$ cat src/rtl/softmax_pkg.sv
// rtl/softmax_pkg.sv - shared defaults and collector state encoding
package softmax_pkg;

  localparam int data_size_dflt = 16;
  localparam int depth_dflt     = 10;

  localparam logic [0:0] RECV = 1'b0;
  localparam logic [0:0] DONE = 1'b1;

endpackage

$ cat src/rtl/result_buffer_16.sv
// rtl/result_buffer_16.sv - depth x data_size register array, one write port, registered read port
module result_buffer_16
  import softmax_pkg::*;
#(
  parameter int data_size = data_size_dflt,
  parameter int depth     = depth_dflt,
  parameter int addr_w    = 4
) (
  input  logic                 clk,
  input  logic                 rst_n,
  input  logic                 wr_en,
  input  logic [addr_w-1:0]    wr_addr,
  input  logic [data_size-1:0] wr_data,
  input  logic                 rd_en,
  input  logic [addr_w-1:0]    rd_addr,
  output logic [data_size-1:0] rd_data
);

  localparam logic [addr_w-1:0] depth_a = addr_w'(depth);

  logic [data_size-1:0] mem [depth];

  always_ff @(posedge clk) begin
    if (wr_en) mem[wr_addr] <= wr_data;
  end

  // Same-cycle read of the written address returns the previous word.
  always_ff @(posedge clk or negedge rst_n) begin
    if (!rst_n) begin
      rd_data <= '0;
    end else if (rd_en) begin
      rd_data <= (rd_addr < depth_a) ? mem[rd_addr] : '0;
    end
  end

endmodule

$ cat src/rtl/axis_result_collector_16.sv
// rtl/axis_result_collector_16.sv - captures one stream frame, holds it for reads until acknowledged
module axis_result_collector_16
  import softmax_pkg::*;
#(
  parameter int data_size = data_size_dflt,
  parameter int depth     = depth_dflt,
  parameter int addr_w    = 4
) (
  input  logic                 axi_clock_i,
  input  logic                 axi_reset_n_i,
  input  logic                 s_axis_valid_i,
  input  logic [data_size-1:0] s_axis_data_i,
  input  logic                 s_axis_last_i,
  output logic                 s_axis_ready_o,
  input  logic                 rd_en_i,
  input  logic [addr_w-1:0]    rd_addr_i,
  output logic [data_size-1:0] rd_data_o,
  output logic                 frame_done_o,
  output logic [addr_w-1:0]    frame_len_o,
  output logic                 short_frame_o,
  output logic                 missing_last_o,
  input  logic                 frame_ack_i,
  output logic [7:0]           frame_cnt_o
);

  localparam logic [addr_w-1:0] last_idx = addr_w'(depth - 1);

  logic [0:0]        state;
  logic [addr_w-1:0] wr_ptr;
  logic              accept;
  logic              last_slot;

  assign accept    = s_axis_valid_i & s_axis_ready_o;
  assign last_slot = (wr_ptr == last_idx);

  always_ff @(posedge axi_clock_i or negedge axi_reset_n_i) begin
    if (!axi_reset_n_i) begin
      state          <= RECV;
      wr_ptr         <= '0;
      s_axis_ready_o <= 1'b0;
      short_frame_o  <= 1'b0;
      missing_last_o <= 1'b0;
      frame_cnt_o    <= '0;
    end else if (state == RECV) begin
      s_axis_ready_o <= 1'b1;
      if (accept) begin
        wr_ptr <= wr_ptr + 1'b1;
        // Frame ends on last or when the buffer fills, whichever comes first.
        if (s_axis_last_i || last_slot) begin
          state          <= DONE;
          s_axis_ready_o <= 1'b0;
          frame_cnt_o    <= frame_cnt_o + 8'd1;
          short_frame_o  <= s_axis_last_i & ~last_slot;
          missing_last_o <= ~s_axis_last_i;
        end
      end
    end else if (frame_ack_i) begin
      state          <= RECV;
      wr_ptr         <= '0;
      s_axis_ready_o <= 1'b1;
      short_frame_o  <= 1'b0;
      missing_last_o <= 1'b0;
    end
  end

  assign frame_done_o = (state == DONE);
  assign frame_len_o  = frame_done_o ? wr_ptr : '0;

  result_buffer_16 #(
    .data_size (data_size),
    .depth     (depth),
    .addr_w    (addr_w)
  ) u_buffer (
    .clk     (axi_clock_i),
    .rst_n   (axi_reset_n_i),
    .wr_en   (accept),
    .wr_addr (wr_ptr),
    .wr_data (s_axis_data_i),
    .rd_en   (rd_en_i),
    .rd_addr (rd_addr_i),
    .rd_data (rd_data_o)
  );

endmodule
$ cat config.mk
export PLATFORM = asap7
export DESIGN_NAME = axis_result_collector_16
export DESIGN_NICKNAME = d
export VERILOG_FILES = /design/src/rtl/softmax_pkg.sv /design/src/rtl/result_buffer_16.sv /design/src/rtl/axis_result_collector_16.sv
export SDC_FILE = /design/constraint.sdc
export NUM_CORES = 1
export LEC_CHECK = 0
export BUFFER_PORTS_ARGS = -buffer_cell BUFx2_ASAP7_75t_R
export CORE_ASPECT_RATIO = 0.75
export CORE_MARGIN = 1.5
export CORE_UTILIZATION = 52
export CORNER = BC
export DETAILED_ROUTE_END_ITERATION = 8
export PLACE_DENSITY = 0.69
export SLEW_MARGIN = 20
export SYNTH_ARGS = -nofsm -noshare
export SYNTH_HDL_FRONTEND = slang
export SYNTH_SLANG_ARGS = --single-unit
$ cat constraint.sdc
# times in ps, capacitances in fF
create_clock -name axi_clock_i -period 325 [get_ports axi_clock_i]
set_clock_uncertainty 20 [all_clocks]
set_input_delay 16.25 -clock axi_clock_i [delete_from_list [all_inputs] [get_ports axi_clock_i]]
set_output_delay 16.25 -clock axi_clock_i [all_outputs]
set_load 5 [all_outputs]
Yosys cells after proc, flatten, opt, wreduce, memory -nomap -nowiden
Memory sizes are Yosys's and may differ from the RTL's.
Index checks and enable logic that the tools add are counted.
Operators by class
  add/sub/neg operators: 2
  $mul: 0
  div/mod/pow operators: 0
  magnitude comparators: 1
  equal/unequal tests: 2
  shift operators: 0
  mux-type cells: 22
  bitwise gates (word level): 5
  reductions and logical operators: 6
Operators with widths (number)
  $mux W1: 17
  $mux W16: 1
  $mux W4: 4
  $add A8 B1 Y8 const B: 1
  $reduce_and A3 Y1: 2
  $add A4 B1 Y4 const B: 1
  $eq A4 B4 Y1 const B: 1
  $lt A4 B4 Y1 const B: 1
  $reduce_bool A2 Y1: 2
  $not A1 Y1: 3
  $and A1 B1 Y1: 2
  $ne A2 B2 Y1 const B: 1
  $reduce_and A2 Y1: 1
  $logic_or A1 B1 Y1: 1
Storage, ports and cells
  register bits after elaboration: 32
  latch bits: 0
  bits in writable memories: 160
  memory bits (read-only): 0
  input bits: 26
  output and inout bits: 32
  memories kept: 1
Memories
  u_buffer.mem: depth 10, bits a word 16, rd ports 1, clocked after memory_dff 0, wr ports 1, RTL line result_buffer_16.sv:21  | logic [data_size-1:0] mem [depth];

Logic depth before layout (Yosys ltp)
  depth after elaboration: 6
  gate-level depth with buffers: 7

Cells and area by module
Synthesis repeated with hierarchy kept, for this count alone.
Second synthesis, totals
  cells, all modules: 979
  area, all modules: 135.288 um2
By module, submodules not included
  result_buffer_16: times used 1, cells each 888, area each 121.903 um2, seq. area each 52.721 um2
  axis_result_collector_16: times used 1, cells each 91, area each 13.384 um2, seq. area each 6.065 um2

Least setup slack after synthesis
Ideal clock, no wire load.
  kind: register to register
  start point: register s_axis_ready_o
  end point: register frame_cnt_o[7]
  setup time: 15.6 ps
  arrival: 182.4 ps
  required time: 289.4 ps
  slack: 107.0 ps
  stages on the path, launching flop included: 8
  buffers on the path: 2
  period minus slack after synthesis: 218.0 ps
  cell sequence: DFFASRHQNx1 INVx4 AND3x2 BUFx6f OAI21x1 BUFx6f OR5x1 XNOR2x1
Between the ends
  word-level cells in the longest chain between the ends: 2
Ends and longest elaborated chain
  from (decl): RTL line axis_result_collector_16.sv:14  | output logic s_axis_ready_o,
  from (signal assigned): RTL line axis_result_collector_16.sv:40  | s_axis_ready_o <= 1'b0;
  from (signal assigned): RTL line axis_result_collector_16.sv:45  | s_axis_ready_o <= 1'b1;
  from (signal assigned): RTL line axis_result_collector_16.sv:51  | s_axis_ready_o <= 1'b0;
  $and A1 B1 Y1: RTL line axis_result_collector_16.sv:33  | assign accept = s_axis_valid_i & s_axis_ready_o;
  $reduce_and A3 Y1 (no source line)
  to (signal assigned): RTL line axis_result_collector_16.sv:52  | frame_cnt_o <= frame_cnt_o + 8'd1;
  to (decl): RTL line axis_result_collector_16.sv:23  | output logic [7:0] frame_cnt_o
No other way between the ends.
A chain may end at the register's enable or synchronous reset.

Worst setup path after layout
  start point: register wr_ptr[0]
  end point: register frame_cnt_o[2]
Between the ends
  word-level cells in the longest chain between the ends: 3
Ends and longest elaborated chain
  from (decl): RTL line axis_result_collector_16.sv:29  | logic [addr_w-1:0] wr_ptr;
  from (signal assigned): RTL line axis_result_collector_16.sv:47  | wr_ptr <= wr_ptr + 1'b1;
  $eq A4 B4 Y1: RTL line axis_result_collector_16.sv:34  | assign last_slot = (wr_ptr == last_idx);
  $logic_or A1 B1 Y1: RTL line axis_result_collector_16.sv:49  | if (s_axis_last_i || last_slot) begin
  $reduce_and A3 Y1 (no source line)
No other way between the ends.

==> results.toml <==
[placement]
place.gp.congestion = 0.544
hpwl_um = 1580
portBuffers = 57

[layout]
nets = 1141
area_growth_pct = 12.7
diodes = 0
fillCellCount = 1348
drive_gt1_share_pct = 36.8

[floorplanning]
die_height_um = 16.7
start_util_pct = 52.9
rows = 50
die-area_um2 = 356
fp.dieW_um = 21.3
core_um2 = 246
pin_count = 58

[yosys]
synth_flop_cell = "DFFHQNx1"
async_flop_share_pct = 16.7
ys_top_cells_by_area = "DFFHQNx1 (36%), AO21x1 (9.9%), DFFASRHQNx1 (9.3%)"
synthCells = 969
synth.most_common_cell = "DFFHQNx1"
yosysTopAreaCell = "DFFHQNx1"
netlist_top_cells_count = "DFFHQNx1 (160), AO21x1 (148), NOR2x1 (119), NAND2x1 (99), OA21x2 (96)"
synth_area_per_cell_um2 = 0.135
synth.distinct_cells = 36
ys_seq_elements = 192
synth.top_cell.area_share_pct = 35.8
synth.yosys.seq_area_share_pct = 45.1
syn_area_um2 = 130
ys_warn_count = 1

[routing]
post_drt_wl_per_cell_um = 2.13
drc = 0
wirelength_um = 2620
dr_wl_m3_um = 1200
vias_per_cell = 7.25
final_antenna_net_count = 0
dr_wl_m4_um = 220
vias = 8909
first_pass_iters = 3
first_iter_violations = 179
wirelength_m2_um = 1160

[worst_setup_path]
critPathKind = "reg -> reg"
path_cells = "INVx2, AND4x2, OAI21x1, OR3x4, XNOR2x2"
endpoint_kind = "register"
startpoint_type = "register"
slowest_stage = "DFFASRHQNx1"
crit_required_ps = 355
reg2reg_slack_ps = 69
crit_fanout = 12
cpPeakStageDelay_ps = 70
critPathBufInv = 1
crit_family = "simple AND/OR/NAND/NOR gates"
crit_arrival_ps = 286

[global_route]
grt_use_total_pct = 8.99
grt_pass1_vias = 7842
grt_overflow_total = 0
grt_max_degree = 41
grt_pass1_wl_um = 4110

[power]
leakagePower_uw = 0.0832
p_per_area_nw_per_um2 = 27500
finalPower_uw = 4050
irDropWorstVdd_mv = 6.44

[sta]
whs_ps = 1.24
slew_violations = 0
setup-violations-final = 0
period_minus_slack_ps = 256
hold_viol_final = 0
relSlewSlack_pct = 62.1
max_freq_mhz = 3900
rsz0062_at_grt = "no"
period_share_pct = 78.9
worst_pin_slew_ps = 121
tns_ps = 0

[clock_network]
cts_root_buf = "BUFx4"
cts_resized = 0
cts.sinks = 192
clk_pin_slew_worst_paths_ps = 17
cts.htree.levels = 4
cts_tree = "built"
clk_path_buf_depth = 2
numCtsBuffers = 17
insertion_delay_ps = 65

[run]
cap_violations = 0

[worst_hold_path]
hp-class = "in -> reg"

[run_status]
status = "finished clean"
cell usage in the layout, fill, tap and decap left out, drive strengths merged, types with 3 or more instances in the layout:
cell type  count
AND2          57
AND3           4
AND4           5
AO21         148
AO221         17
AOI211        17
BUF          205
DFFASRHQN     32
DFFHQN       160
INV           76
NAND2         99
NOR2         119
OA21          96
OA211         16
OA222         16
OAI21          6
OR3            3
OR4            3
OR5            5
TIEHI         32
XNOR2          7
through the flow:
stage | instance area (um2) | cells | worst slack [ps] | util [%]
2_1_floorplan | 132 | 1000 | 107 | -
3_3_place_gp | 133 | 1087 | 76.0 | 54.2
3_5_place_dp | 133 | 1087 | 73.2 | 54.2
4_1_cts | 147 | 1227 | 74.2 | 59.6
5_1_grt | 147 | 1228 | 65.2 | 59.6
6_report | 147 | 1228 | 68.7 | 59.6
cell type report:
type	count	area, um2	share of cell area (%)
clock inverters	9	1.28	0.873
multi-input cells	621	61.6	41.9
clock buffers	23	4.27	2.91
tie cells	32	1.40	0.953
flip-flops and latches	192	58.8	40.0
repair buffers	182	13.6	9.23
inverters	69	3.11	2.11
well taps	100	2.92	1.98
report_power, final:
| part | switching (uW) | internal, uW | leakage, uW | total [uW] |
|---|---|---|---|---|
| Clock | 352 | 380 | 0.00467 | 733 |
| Sequential | 313 | 1590 | 0.0266 | 1900 |
| Combinational | 582 | 831 | 0.0520 | 1410 |
| Total | 1250 | 2800 | 0.0832 | 4050 |
tightest hold or removal path, stage by stage:
cell     delay (ps)
BUFx2            10
BUFx2            28
AO221x1          21
OA222x2          17
NOR2x1            6
metal layers:
layer / vias to the layer above / global-route usage, % / share of wire [%]
M3: 437 / 16.9 / 46
M2: 4908 / 22.9 / 44
M7: - / 0 / 0
M6: 0 / 0 / 0
M5: 0 / 1.56 / 1.7
M4: 70 / 2.56 / 8.4
M1: 3494 / - / -
final timing paths:
| kind | startpoint | to | depth (start not counted) |
|---|---|---|---|
| min in group asynchronous | axi_reset_n_i | wr_ptr[1]$_DFFE_PN0P_ | 6 |
| worst min register to register | frame_cnt_o[7]$_DFFE_PN0P_ | frame_cnt_o[7]$_DFFE_PN0P_ | 2 |
| worst min-delay path | rd_addr_i[3] | u_buffer.rd_data[12]$_DFFE_PN0P_ | 5 |
| worst max register to register | wr_ptr[0]$_DFFE_PN0P_ | frame_cnt_o[2]$_DFFE_PN0P_ | 5 |
| worst max-delay path | wr_ptr[0]$_DFFE_PN0P_ | frame_cnt_o[2]$_DFFE_PN0P_ | 5 |
| max in group asynchronous | axi_reset_n_i | u_buffer.rd_data[7]$_DFFE_PN0P_ | 6 |
state kept, by name, indices dropped and copies added, names as in the netlist:
register,cells
u_buffer.mem,160
wr_ptr,4
u_buffer.rd_data,16
s_axis_ready_o,1
frame_cnt_o,8
short_frame_o,1
missing_last_o,1
frame_done_o,1
logic make-up (layout without fill, tap and decap cells):
logic type | after synthesis | in the layout | share of synthesized area (%)
and+or+nand+nor | 297 | 297 | 20.5
AOI/OAI and AO/OA | 317 | 317 | 25.8
other | 1 | 32 | 0.0335
xor gates and xnor gates | 7 | 7 | 0.894
DFF | 192 | 192 | 45.1
buffers and inverters | 155 | 283 | 7.65
timing repair:
item | in CTS | in global routing
hold buffers | 108 | 1
endpoints found under the hold margin | 222 | 1
setup buffers | 0 | 0
No activity file was read; power rests on OpenSTA's default activity.
